<file path="src/rtl/mem_arbiter.sv">
// Two-port round-robin arbiter that sequences one single-cycle access at a time
// onto the single-port MEM block and returns read data or a write acknowledge.
module mem_arbiter #(
    parameter int DATA_WIDTH = 8,
    parameter int ADDR_WIDTH = 16
) (
    input  logic                  clk,
    input  logic                  rst,
    input  logic                  req0_valid,
    output logic                  req0_ready,
    input  logic                  req0_write,
    input  logic [ADDR_WIDTH-1:0] req0_addr,
    input  logic [DATA_WIDTH-1:0] req0_wdata,
    output logic                  rsp0_valid,
    input  logic                  req1_valid,
    output logic                  req1_ready,
    input  logic                  req1_write,
    input  logic [ADDR_WIDTH-1:0] req1_addr,
    input  logic [DATA_WIDTH-1:0] req1_wdata,
    output logic                  rsp1_valid,
    output logic [DATA_WIDTH-1:0] rsp_rdata,
    output logic [ADDR_WIDTH-1:0] mem_address,
    output logic                  mem_enable,
    output logic                  mem_mode,
    output logic [DATA_WIDTH-1:0] mem_data_in,
    input  logic [DATA_WIDTH-1:0] mem_data_out
);
    localparam logic IDLE   = 1'b0;
    localparam logic ACCESS = 1'b1;

    logic                  state;
    logic                  last_grant;
    logic                  write_r;
    logic                  port_r;
    logic [ADDR_WIDTH-1:0] addr_r;
    logic [DATA_WIDTH-1:0] wdata_r;
    logic                  grant0;
    logic                  grant1;

    // On a tie the port that did not win last time is served.
    always_comb begin
        grant0 = 1'b0;
        grant1 = 1'b0;
        if (!rst && state == IDLE) begin
            if (req0_valid && (!req1_valid || last_grant))
                grant0 = 1'b1;
            else if (req1_valid)
                grant1 = 1'b1;
        end
    end

    assign req0_ready  = grant0;
    assign req1_ready  = grant1;
    assign mem_enable  = (state == ACCESS);
    assign mem_mode    = !(mem_enable && write_r);
    assign mem_address = addr_r;
    assign mem_data_in = wdata_r;

    always_ff @(posedge clk) begin
        if (rst) begin
            state      <= IDLE;
            last_grant <= 1'b1;
            write_r    <= 1'b0;
            port_r     <= 1'b0;
            addr_r     <= '0;
            wdata_r    <= '0;
            rsp0_valid <= 1'b0;
            rsp1_valid <= 1'b0;
            rsp_rdata  <= '0;
        end else begin
            rsp0_valid <= 1'b0;
            rsp1_valid <= 1'b0;
            case (state)
                IDLE: begin
                    if (grant0 || grant1) begin
                        port_r     <= grant1;
                        last_grant <= grant1;
                        write_r    <= grant1 ? req1_write : req0_write;
                        addr_r     <= grant1 ? req1_addr  : req0_addr;
                        wdata_r    <= grant1 ? req1_wdata : req0_wdata;
                        state      <= ACCESS;
                    end
                end
                default: begin
                    // MEM finished the access on the falling edge of this cycle.
                    rsp0_valid <= !port_r;
                    rsp1_valid <= port_r;
                    if (!write_r)
                        rsp_rdata <= mem_data_out;
                    state <= IDLE;
                end
            endcase
        end
    end
endmodule

</file>
<file path="config.mk">
export PLATFORM = ihp-sg13g2
export DESIGN_NAME = mem_arbiter
export DESIGN_NICKNAME = d
export VERILOG_FILES = /design/src/rtl/mem_arbiter.sv
export SDC_FILE = /design/constraint.sdc
export NUM_CORES = 1
export LEC_CHECK = 0
export BUFFER_PORTS_ARGS = -buffer_cell sg13g2_buf_2
export CORE_MARGIN = 24
export CORE_UTILIZATION = 47
export DETAILED_ROUTE_END_ITERATION = 10
export GPL_TIMING_DRIVEN = 1
export HOLD_SLACK_MARGIN = 0.05
export PLACE_DENSITY = 0.9
export SLEW_MARGIN = 20
export SYNTH_ARGS = -nofsm -noshare
export SYNTH_HDL_FRONTEND = slang
export SYNTH_SLANG_ARGS = --single-unit
</file>
<file path="constraint.sdc">
create_clock -name clk -period 1.4 [get_ports clk]
set_clock_uncertainty 0.2 [all_clocks]
set_input_delay 0.28 -clock clk [delete_from_list [all_inputs] [get_ports clk]]
set_output_delay 0.28 -clock clk [all_outputs]
set_load 0.005 [all_outputs]
</file>
<file path="ihp-sg13g2_excerpts/config.mk">
# Excerpt of ihp-sg13g2/config.mk
# A value set with ?= is a default, which the design's own settings replace.
export DONT_USE_CELLS += \
sg13g2_lgcp_1 \
sg13g2_sighold \
sg13g2_slgcp_1 \
sg13g2_dfrbp_2
export MIN_ROUTING_LAYER    ?= Metal2
export MAX_ROUTING_LAYER    ?= Metal5
</file>
<file path="ihp-sg13g2_excerpts/tech.lef">
# Excerpt of ihp-sg13g2/lef/sg13g2_tech.lef
LAYER Metal1
  TYPE ROUTING ;
  DIRECTION HORIZONTAL ;
  PITCH 0.42 ;
  WIDTH 0.16 ;
END Metal1
LAYER Metal2
  TYPE ROUTING ;
  DIRECTION VERTICAL ;
  PITCH 0.48 ;
  WIDTH 0.20 ;
END Metal2
LAYER Metal3
  TYPE ROUTING ;
  DIRECTION HORIZONTAL ;
  PITCH 0.42 ;
  WIDTH 0.20 ;
END Metal3
LAYER Metal4
  TYPE ROUTING ;
  DIRECTION VERTICAL ;
  PITCH 0.48 ;
  WIDTH 0.20 ;
END Metal4
LAYER Metal5
  TYPE ROUTING ;
  DIRECTION HORIZONTAL ;
  PITCH 0.42 ;
  WIDTH 0.20 ;
END Metal5
# Excerpt of ihp-sg13g2/lef/sg13g2_stdcell.lef
SITE CoreSite
  CLASS CORE ;
  SIZE 0.48 BY 3.78 ;
END CoreSite
</file>
<file path="ihp-sg13g2_excerpts/setRC.tcl">
# Excerpt of ihp-sg13g2/setRC.tcl
# Resistance in kohm and capacitance in pF, per um of wire. Final timing uses extracted values instead.
set_layer_rc -layer Metal2 -resistance 2.53519E-03 -capacitance 1.69121E-04
set_layer_rc -layer Metal3 -resistance 1.54329E-03 -capacitance 1.82832E-04
set_layer_rc -layer Metal4 -resistance 6.31424E-04 -capacitance 1.66454E-04
set_layer_rc -layer Metal5 -resistance 6.84051E-04 -capacitance 8.57431E-05
set_wire_rc -signal -resistance 2.07259E-03 -capacitance 1.73072E-04
set_wire_rc -clock -resistance 2.48603E-03 -capacitance 1.44812E-04
</file>
<file path="ihp-sg13g2_excerpts/cells.lib">
/* Excerpt of the cell library that the flow read, with its values unchanged. It holds, for a
   selection of cell families, the type with the most instances after synthesis of the first run.
   Some cells of the worst setup path after synthesis of the first run are included. Delay tables
   are given for some arcs of that path, cut to the rows and columns near its slews and loads. Of an
   arc's conditions, only those that set its delay on the path are kept. Other cells, attributes and
   tables are omitted. */
/* ihp-sg13g2/lib/sg13g2_stdcell_typ_1p20V_25C.lib */
library (sg13g2_stdcell_typ_1p20V_25C) {
  delay_model : table_lookup;
  capacitive_load_unit (1,pf);
  leakage_power_unit : "1pW";
  time_unit : "1ns";
  voltage_unit : "1V";
  input_threshold_pct_fall : 50;
  input_threshold_pct_rise : 50;
  nom_temperature : 25;
  nom_voltage : 1.2;
  output_threshold_pct_fall : 50;
  output_threshold_pct_rise : 50;
  slew_lower_threshold_pct_fall : 20;
  slew_lower_threshold_pct_rise : 20;
  slew_upper_threshold_pct_fall : 80;
  slew_upper_threshold_pct_rise : 80;
  operating_conditions (sg13g2_stdcell_typ_1p20V_25C) {
    process : 1;
    temperature : 25;
    voltage : 1.2;
  }
  lu_table_template (TIMING_DELAY_7x7ds1) {
    variable_1 : input_net_transition;
    variable_2 : total_output_net_capacitance;
  }
  cell (sg13g2_a21oi_1) {
    area : 9.072;
    cell_leakage_power : 114.477;
    pin (Y) {
      direction : "output";
      function : "!((A1*A2)+B1)";
    }
    pin (A1) {
      direction : "input";
      capacitance : 0.00301392;
      rise_capacitance : 0.00298592;
      fall_capacitance : 0.00304192;
    }
    pin (A2) {
      direction : "input";
      capacitance : 0.00304949;
      rise_capacitance : 0.00309582;
      fall_capacitance : 0.00300316;
    }
    pin (B1) {
      direction : "input";
      capacitance : 0.00287829;
      rise_capacitance : 0.0029488;
      fall_capacitance : 0.00280779;
    }
  }
  cell (sg13g2_a221oi_1) {
    area : 14.5152;
    pin (Y) {
      direction : "output";
      function : "!((A1*A2)+(B1*B2)+C1)";
      timing () {
        related_pin : "B1";
        timing_sense : negative_unate;
        timing_type : combinational;
        when : "(A1 * !A2 * B2 * !C1)";
        cell_rise (TIMING_DELAY_7x7ds1) {
          index_1 ("0.0186, 0.0966");
          index_2 ("0.001, 0.0234");
          values ( \
            "0.0954356, 0.296232", \
            "0.122105, 0.32595" \
          );
        }
      }
    }
    pin (A1) {
      direction : "input";
      capacitance : 0.00296655;
      rise_capacitance : 0.00294125;
      fall_capacitance : 0.00299185;
    }
    pin (A2) {
      direction : "input";
      capacitance : 0.00300247;
      rise_capacitance : 0.00305076;
      fall_capacitance : 0.00295419;
    }
    pin (B1) {
      direction : "input";
      capacitance : 0.00292453;
      rise_capacitance : 0.00291621;
      fall_capacitance : 0.00293285;
    }
    pin (B2) {
      direction : "input";
      capacitance : 0.00302059;
      rise_capacitance : 0.00308525;
      fall_capacitance : 0.00295594;
    }
    pin (C1) {
      direction : "input";
      capacitance : 0.0028559;
      rise_capacitance : 0.00293337;
      fall_capacitance : 0.00277843;
    }
  }
  cell (sg13g2_buf_1) {
    area : 7.2576;
    pin (X) {
      direction : "output";
      function : "A";
      timing () {
        related_pin : "A";
        timing_sense : positive_unate;
        timing_type : combinational;
        cell_rise (TIMING_DELAY_7x7ds1) {
          index_1 ("0.0186, 0.0966");
          index_2 ("0.0234, 0.039, 0.0648");
          values ( \
            "0.115315, 0.158891, 0.230819", \
            "0.149228, 0.192875, 0.26469" \
          );
        }
      }
    }
    pin (A) {
      direction : "input";
      capacitance : 0.00226339;
      rise_capacitance : 0.00229273;
      fall_capacitance : 0.00223405;
    }
  }
  cell (sg13g2_buf_4) {
    area : 14.5152;
    pin (X) {
      direction : "output";
      function : "A";
      timing () {
        related_pin : "A";
        timing_sense : positive_unate;
        timing_type : combinational;
        cell_rise (TIMING_DELAY_7x7ds1) {
          index_1 ("0.0186, 0.0966, 0.174");
          index_2 ("0.001, 0.0936, 0.156");
          values ( \
            "0.0708627, 0.146472, 0.190494", \
            "0.112562, 0.189354, 0.233147", \
            "0.142069, 0.221334, 0.264958" \
          );
        }
      }
    }
    pin (A) {
      direction : "input";
      capacitance : 0.00370215;
      rise_capacitance : 0.0038592;
      fall_capacitance : 0.00354511;
    }
  }
  cell (sg13g2_dfrbpq_1) {
    area : 48.9888;
    cell_leakage_power : 510.516;
    pin (Q) {
      direction : "output";
      function : "IQ";
    }
    pin (CLK) {
      direction : "input";
      capacitance : 0.00276968;
      rise_capacitance : 0.00296935;
      fall_capacitance : 0.00253673;
    }
    pin (D) {
      direction : "input";
      capacitance : 0.00141962;
      rise_capacitance : 0.00140953;
      fall_capacitance : 0.00142972;
    }
    pin (RESET_B) {
      direction : "input";
      capacitance : 0.00508666;
      rise_capacitance : 0.00509659;
      fall_capacitance : 0.00507838;
    }
    ff (IQ,IQN) {
      clear : "RESET_B'";
      clocked_on : "CLK";
      next_state : "D";
    }
  }
  cell (sg13g2_nand2_1) {
    area : 7.2576;
    cell_leakage_power : 81.2456;
    pin (Y) {
      direction : "output";
      function : "!(A*B)";
      timing () {
        related_pin : "B";
        timing_sense : negative_unate;
        timing_type : combinational;
        cell_fall (TIMING_DELAY_7x7ds1) {
          index_1 ("0.0186, 0.0966, 0.174, 0.3294");
          index_2 ("0.001, 0.0234");
          values ( \
            "0.0350609, 0.128175", \
            "0.0596944, 0.16506", \
            "0.0739712, 0.196359", \
            "0.0923331, 0.247586" \
          );
        }
      }
    }
    pin (A) {
      direction : "input";
      capacitance : 0.00288593;
      rise_capacitance : 0.00292764;
      fall_capacitance : 0.00284422;
    }
    pin (B) {
      direction : "input";
      capacitance : 0.00297812;
      rise_capacitance : 0.00309603;
      fall_capacitance : 0.0028602;
    }
  }
}
</file>
Word-level counts from Yosys, hierarchy flattened. Cells that the tools add are included.

Register bits after elaboration: 38. Output and inout bits: 38.

Multiplexer cells: 9. Bitwise logic cells: 2. Reductions and logical operators: 13.

Operators with widths (number): two-way mux 16 bit (1); two-way mux 8 bit (1); two-way mux 1 bit (7); logical NOT 1 bit (4); AND reduction 2 bit (2); OR reduction 2 bit (2); logical AND 1 bit (3); logical OR 1 bit (2); NOT 1 bit (2).

Logic depth before layout (Yosys ltp). Gate-level depths: netlist of the first run.

Depth after elaboration: 7. Gate-level depth with buffers: 7. Gate-level depth less buffers: 5.

Worst setup path after synthesis of the first run. Ideal clock, no wire load.

Path kind: input-to-reg. Start point: input port req0_valid. End point: register addr_r[13], in the netlist mem_address[13]. Arrival time: 819 ps. Data required time: 1062 ps. Setup slack: 243 ps. Cell stages on the path: 6. Path buffers: 2. Path through: nand2_1 -> nand3_1 -> buf_4 -> buf_1 -> nand2_1 -> a221oi_1.

Cells in the longest elaborated chain, start to end: 5.

Ends and longest elaborated chain: start: declaration (line 9) `input logic req0_valid,`; logical AND 1 bit * (line 45) `if (req0_valid && (!req1_valid || last_grant))`; two-way mux 1 bit (line 45); two-way mux 1 bit (line 44) `if (!rst && state == IDLE) begin`; logical OR 1 bit (line 75) `if (grant0 || grant1) begin`; AND reduction 2 bit (no source line); end signal: assignment (line 79) `addr_r <= grant1 ? req1_addr : req0_addr;`; end: declaration (line 35) `logic [ADDR_WIDTH-1:0] addr_r;`.

Every way passes the cells marked *; elsewhere a longest branch is shown, timed or not. A chain may end at the register's enable or synchronous reset.

Final worst setup path of the first run.
Start point: register state, in the netlist mem_enable. End point: output port req1_ready.

Cells in the longest elaborated chain, start to end: 3.

Ends and longest elaborated chain: start: declaration (line 31) `logic state;`; start signal: assignment (line 61) `state <= IDLE;`; start signal: assignment (line 81) `state <= ACCESS;`; start signal: assignment (line 90) `state <= IDLE;`; NOT 1 bit; logical AND 1 bit (line 44); two-way mux 1 bit (line 44); end: declaration (line 16) `output logic req1_ready,`.

No other way between the ends.

The excerpt's cells in the synthesized netlist of the first run.
Cells by type: nand2_1 (number 44, area 319.3 sq um); dfrbpq_1 (number 38, area 1861.6 sq um); a21oi_1 (number 35, area 317.5 sq um); a221oi_1 (number 25, area 362.9 sq um); buf_1 (number 9, area 65.3 sq um); buf_4 (number 1, area 14.5 sq um); other types (11) (number 46, area 352.0 sq um); all cells (number 198, area 3293.1 sq um).

Worst setup path after synthesis of the first run, arc by arc. Ideal clock, no wire load.

Path kind: input-to-reg. Input arrival: 0.2800 ns.

Arc by arc: nand2_1 (pins B -> Y, transitions rise -> fall, input transition 0.0000 ns, output load 0.0029 pF, cell delay 0.0368 ns, output arrival 0.3168 ns); nand3_1 (pins B -> Y, transitions fall -> rise, input transition 0.0342 ns, output load 0.0039 pF, cell delay 0.0436 ns, output arrival 0.3604 ns); buf_4 (pins A -> X, transitions rise -> rise, input transition 0.0390 ns, output load 0.0464 pF, cell delay 0.1190 ns, output arrival 0.4794 ns); buf_1 (pins A -> X, transitions rise -> rise, input transition 0.0627 ns, output load 0.0308 pF, cell delay 0.1553 ns, output arrival 0.6347 ns); nand2_1 (pins B -> Y, transitions rise -> fall, input transition 0.1339 ns, output load 0.0029 pF, cell delay 0.0764 ns, output arrival 0.7111 ns); a221oi_1 (pins B1 -> Y, transitions fall -> rise, input transition 0.0429 ns, output load 0.0014 pF, cell delay 0.1074 ns, output arrival 0.8185 ns).

Arrival time: 0.8185 ns. Data required time: 1.0618 ns. Setup slack: 0.2432 ns.

==> results.cfg, run 1 <==
[critical_path]
path_cells = nor2_2 > nand3_1 > buf_4 > inv_8 > buf_2
worstPathArrival_ns = 0.84
crit_slowest_cell = dfrbpq_2
path_class = flop to primary output
reg2reg_depth = 7
critPathMaxStageDelay_ns = 0.21
timing.rr.end = mem_data_in[7]
start_kind = flop
cp.required_ns = 0.92
timing.rr.start = mem_enable
endpoint_kind = primary output
cp_max_fo = 8
reg2reg_slack_ns = 0.17

[placement]
pre_cts_ws_ns = 0.0356
placed_cells = 342
finalWeightedCongestion = 0.554
io_buffers = 99
dp_hpwl_um = 7500

[power]
clkPwrFrac = 0.194
p_total_mw = 2.43
comb_power_share = 0.151
swShare = 0.176
seqPwrFrac = 0.655
p_sw_mw = 0.428
p_per_area_nw_per_um2 = 463
p_leak_nw = 128
ir_drop_v = 0.00276
p_int_mw = 2.00

[sta]
drv_slew = 0
fmax_ghz = 0.755
worst_slack_ns = 0.0763
worst_pin_slew_ns = 0.301
min_period_ns = 1.32
setup_viol = 0
rsz0062_at_grt = false
fin_crit_sh = 0.945
finalSetupTns_ns = 0
relSlewSlack = 0.880
hold_violations = 0
drv_fanout = 0

[yosys]
synth_cell_types = 17
seq_area_frac_synth = 0.565
synth_top_area_share = 0.565
postSynthCellCount = 198
syn_area_per_cell_um2 = 16.6
yosysTopAreaCell = dfrbpq_1
yosys_warnings = 1
synth_area_um2 = 3290
synth_seq_cells = 38
ys_top_cells_by_area = dfrbpq_1 57%, a221oi_1 11%, nand2_1 9.7%

[global_routing]
grt_pass1_vias = 2030
grt.overflow.total = 0
grt_usage = 0.0808
grt_max_degree = 9
antenna_found_initial = 0
grt_pass1_wl_um = 15100

[die]
rows = 21
taps = 0
die_area_um2 = 17300
start_util = 0.497
coreArea_um2 = 6630
die_width_um = 132
io_pins = 100
die_h_um = 132

[min_path]
hp-class = input pin to flop
holdPathEnd = mem_data_in[0]
worstHoldStart = req0_wdata[0]
hold_depth = 3

[route]
drtAntennaViolNets = 0
wl_metal3_um = 3580
drc_errors = 0
wl_um = 10000
wire_per_inst_um = 25.8
metal4_length_um = 301
drt-metal2-wl_um = 6110
vias = 1991
first_pass_iters = 4
viasPerCell = 5.13
drt_iter0_markers = 201

[cts]
cts.sinks = 38
clk_latency_ns = 0.22
clockBufferDepth = 2
root_buffer = buf_4
numCtsBuffers = 9
cts_tree = done
path_clk_slew_ns = 0.04
htreeDepth = 3

[layout]
layout-drive-gt1-share = 0.312
final_nets = 450
fill_cells = 279
fin_cells = 388
syn2layout_area_growth_pct = 59.6
diodes = 0
utilization = 0.793

[flow_run]
cap_violations = 0

[status]
status = complete, no violations
area by class of cell:
cell class              instances  area [um^2]  area share
tie cells                      38          276      0.0525
clock inverters                 2         10.9     0.00207
flip-flops and latches         38         1860       0.355
multi-input cells             115         1100       0.209
inverters                      29          171      0.0324
repair buffers                157         1710       0.324
clock buffers                   9          131      0.0249
placed cells by master (no fill, tap or decap), drive strengths merged:
cell         instances
and3                 1
nor3                 3
a21oi               35
dfrbpq              38
nand3                1
a221oi              25
nor2                 4
buf                133
tiehi               38
nand2               44
nand2b               2
inv                 31
dlygate4sd3         33
cells in the mapped netlist:
cell type,count
nor3_1,3
buf_2,3
nand2_1,44
inv_8,1
a221oi_1,25
buf_1,9
buf_4,1
tiehi,1
dfrbpq_1,38
nand2b_1,2
a21oi_1,35
and3_1,1
inv_1,28
nand3_1,1
nor2_1,3
buf_8,2
nor2_2,1
flip-flops by register name, indices dropped and copies added, names as in the netlist:
register and flops:
last_grant 1, mem_address 16, mem_data_in 8, mem_enable 1, port_r 1, rsp0_valid 1
rsp1_valid 1, rsp_rdata 8, write_r 1
cells by family after synthesis:
family	after synthesis	synth area share
compound gates	60	0.207
buf+inv	44	0.0986
flops	38	0.565
other cells	1	0.00220
simple gates	55	0.127
timing repair:
action	4_1_cts	5_1_grt
setup buffers	0	2
hold buffers	32	1
endpoints found under the hold margin	31	1
gates resized for setup	0	1
endpoints found under the setup margin	0	1
per-stage QoR:
| step | instance area [um^2] | hold WS (ns) |
|---|---|---|
| final | 5260 | 0.0558 |
| after global routing | 5260 | 0.0555 |
| after CTS | 5220 | 0.0500 |
| after detailed placement | 4560 | 0.0642 |
| after global placement | 4560 | 0.0596 |
| after floorplan | 3560 | 0.0510 |
routing by layer:
metal   global-route usage  vias up  share of wire
Metal5                   0        -              0
Metal4                   0        0          0.030
Metal3               0.103       47           0.36
Metal2               0.236      887           0.61
Metal1                   -     1057              -
power by group through the flow:
| stage | sequential, mW | clock, mW | combinational (mW) |
|---|---|---|---|
| after floorplan | 1.60 | 0 | 0.131 |
| after detailed placement | 1.61 | 0 | 0.298 |
| after global placement | 1.60 | 0 | 0.291 |
| final | 1.59 | 0.472 | 0.367 |
| after global routing | 1.60 | 0.537 | 0.405 |
| after CTS | 1.59 | 0.485 | 0.354 |
worst max path at each step:
stage | start | end | slack (ns) | depth (start not counted)
floorplan | req0_valid | mem_address[13] | 0.24 | 6
global placement | rst | mem_address[2] | 0.11 | 8
finish | mem_enable | req1_ready | 0.08 | 5
global route | mem_enable | req1_ready | 0.004 | 5
detailed placement | rst | mem_data_in[2] | 0.04 | 7
CTS | mem_enable | req1_ready | 0.04 | 5
worst max-delay path, delay by kind of cell (launching register included):
| family | cells | cell delay (ns) |
|---|---|---|
| flip-flops | 1 | 0.21 |
| buffers and inverters | 3 | 0.23 |
| AND/OR/NAND/NOR | 2 | 0.18 |
(Power assumes the default switching activity.)
==> run 2, diff against run 1 <==
--- a/config.mk
+++ b/config.mk
@@ -6,12 +6,16 @@
 export NUM_CORES = 1
 export LEC_CHECK = 0
 export BUFFER_PORTS_ARGS = -buffer_cell sg13g2_buf_2
+export CELL_PAD_IN_SITES_DETAIL_PLACEMENT = 1
+export CELL_PAD_IN_SITES_GLOBAL_PLACEMENT = 2
+export CORE_ASPECT_RATIO = 0.5
 export CORE_MARGIN = 24
-export CORE_UTILIZATION = 47
+export CORE_UTILIZATION = 28
 export DETAILED_ROUTE_END_ITERATION = 10
 export GPL_TIMING_DRIVEN = 1
 export HOLD_SLACK_MARGIN = 0.05
-export PLACE_DENSITY = 0.9
+export PLACE_DENSITY = 0.84
+export SKIP_LAST_GASP = 1
 export SLEW_MARGIN = 20
 export SYNTH_ARGS = -nofsm -noshare
 export SYNTH_HDL_FRONTEND = slang
==> results.cfg, run 2 (synthesized netlist as in run 1, its figures left out) <==
[placement]
placed_area_um2 = 4570
finalWeightedCongestion = 0.518
pre_cts_ws_ns = -0.0189
io_buffers = 99
dp_hpwl_um = 8590

[cts]
htreeDepth = 3
numCtsBuffers = 9
clockBufferDepth = 2
path_clk_slew_ns = 0.03
cts_tree = done
root_buffer = buf_8
clk_latency_ns = 0.17
cts.sinks = 38

[layout]
syn2layout_area_growth_pct = 46.6
layout-drive-gt1-share = 0.339
layout_commonest_cell = buf_2
largest_register_ffs = 16
utilization = 0.439
ff_latch_area_um2 = 1860
finish.instance_area_um2 = 4830
fill_cells = 805
diodes = 0
final_nets = 422
final_cell_mix = 104 x buf_2, 44 x nand2_1, 38 x tiehi
multiInputGateArea_um2 = 1100

[global_routing]
grt.overflow.total = 0
grt_usage = 0.0539
grt_max_degree = 9
antenna_found_initial = 0
grt_pass1_vias = 2013
grt_pass1_wl_um = 14900

[die]
taps = 0
die_width_um = 201
rows = 19
die_area_um2 = 25100
coreArea_um2 = 11000
io_pins = 100
start_util = 0.299
die_h_um = 125

[critical_path]
timing.critical_path.mode_cell = buf_8
path_cells = nor2_2 > nand3_1 > buf_8 > inv_8 > buf_8 > buf_2
path_delay_family = buffers and inverters
crit_slowest_cell = dfrbpq_2
critical_path_depth = 6
critPathBufInv = 4
start_kind = flop
worstPathArrival_ns = 0.88
cp_max_fo = 8
critPathMaxStageDelay_ns = 0.20
endpoint_kind = primary output
path_class = flop to primary output
reg2reg_depth = 8
cp.required_ns = 0.92

[min_path]
hold_depth = 3
hp-class = input pin to flop

[sta]
drv_fanout = 0
worst_slack_ns = 0.0436
drv_slew = 0
hold_violations = 0
relSlewSlack = 0.875
fin_crit_sh = 0.969
setup_viol = 0
fmax_ghz = 0.737
worst_pin_slew_ns = 0.313
min_period_ns = 1.36

[power]
p_leak_nw = 378
p_total_mw = 2.66
p_per_area_nw_per_um2 = 551
ir_drop_v = 0.0196

[route]
metal4_length_um = 102
wl_um = 10100
wire_per_inst_um = 28.0
drt-metal2-wl_um = 6450
first_pass_iters = 4
drc_errors = 0
drtAntennaViolNets = 0
drt_iter0_markers = 85
viasPerCell = 5.06
vias = 1822
wl_metal3_um = 3510

[status]
status = complete, no violations

[flow_run]
cap_violations = 0
-- run 2: changes by cell type in the layout (fill, tap and decap cells not counted) --
cell           previous run  this run
dlygate4sd3_1            33         0
buf_4                    11         3
buf_8                     4        12
buf_1                    15        19
buf_2                   103       104
-- run 2: worst reg2reg max path: cells and delay by family (launching register included) --
family | cells | stage delay (ns)
simple gates | 3 | 0.19
flops | 1 | 0.20
compound gates | 1 | 0.15
buf+inv | 4 | 0.42
-- run 2: layout make-up --
class	instances	area share
inverters	29	0.0353
repair buffers	129	0.248
clock buffers	9	0.0440
tie cells	38	0.0571
flip-flops and latches	38	0.386
clock inverters	2	0.00225
multi-input cells	115	0.228
-- run 2: layer usage --
layer	vias to the layer above	share of wire	GRT usage
Metal4	0	0.010	0
Metal2	806	0.64	0.155
Metal3	16	0.35	0.0697
Metal5	-	0	0
Metal1	1000	-	-
-- run 2: metrics by stage --
step / hold WS [ns] / cells / setup TNS, ns
after CTS: 0.0808 / 359 / 0
after floorplan: 0.0510 / 235 / 0
after global routing: 0.0836 / 360 / -0.0153
final: 0.0890 / 360 / 0
after global placement: 0.0735 / 346 / 0
after detailed placement: 0.0895 / 346 / -0.104
-- run 2: worst paths after layout --
| check | from | end | slack [ns] |
|---|---|---|---|
| worst min-delay path | mem_data_out[6] | rsp_rdata[6] | 0.09 |
| worst min register to register | rsp_rdata[4] | rsp_rdata[4] | 0.10 |
| worst max register to register | mem_enable | mem_address[6] | 0.09 |
| worst max-delay path | mem_enable | req1_ready | 0.04 |
-- run 2: timing repair --
| item | 4_1_cts | 5_1_grt |
|---|---|---|
| gates resized for setup | 0 | 2 |
| endpoints found under the hold margin | 0 | 0 |
| pin swaps | 2 | 2 |
| setup buffers | 2 | 1 |
| cloned | 0 | 0 |
| hold buffers | 0 | 0 |
| endpoints found under the setup margin | 1 | 3 |
-- run 2: where the power goes --
group	switching (mW)	internal, mW
Combinational	0.156	0.151
Clock	0.283	0.475
Sequential	0.0268	1.57
Total	0.467	2.19
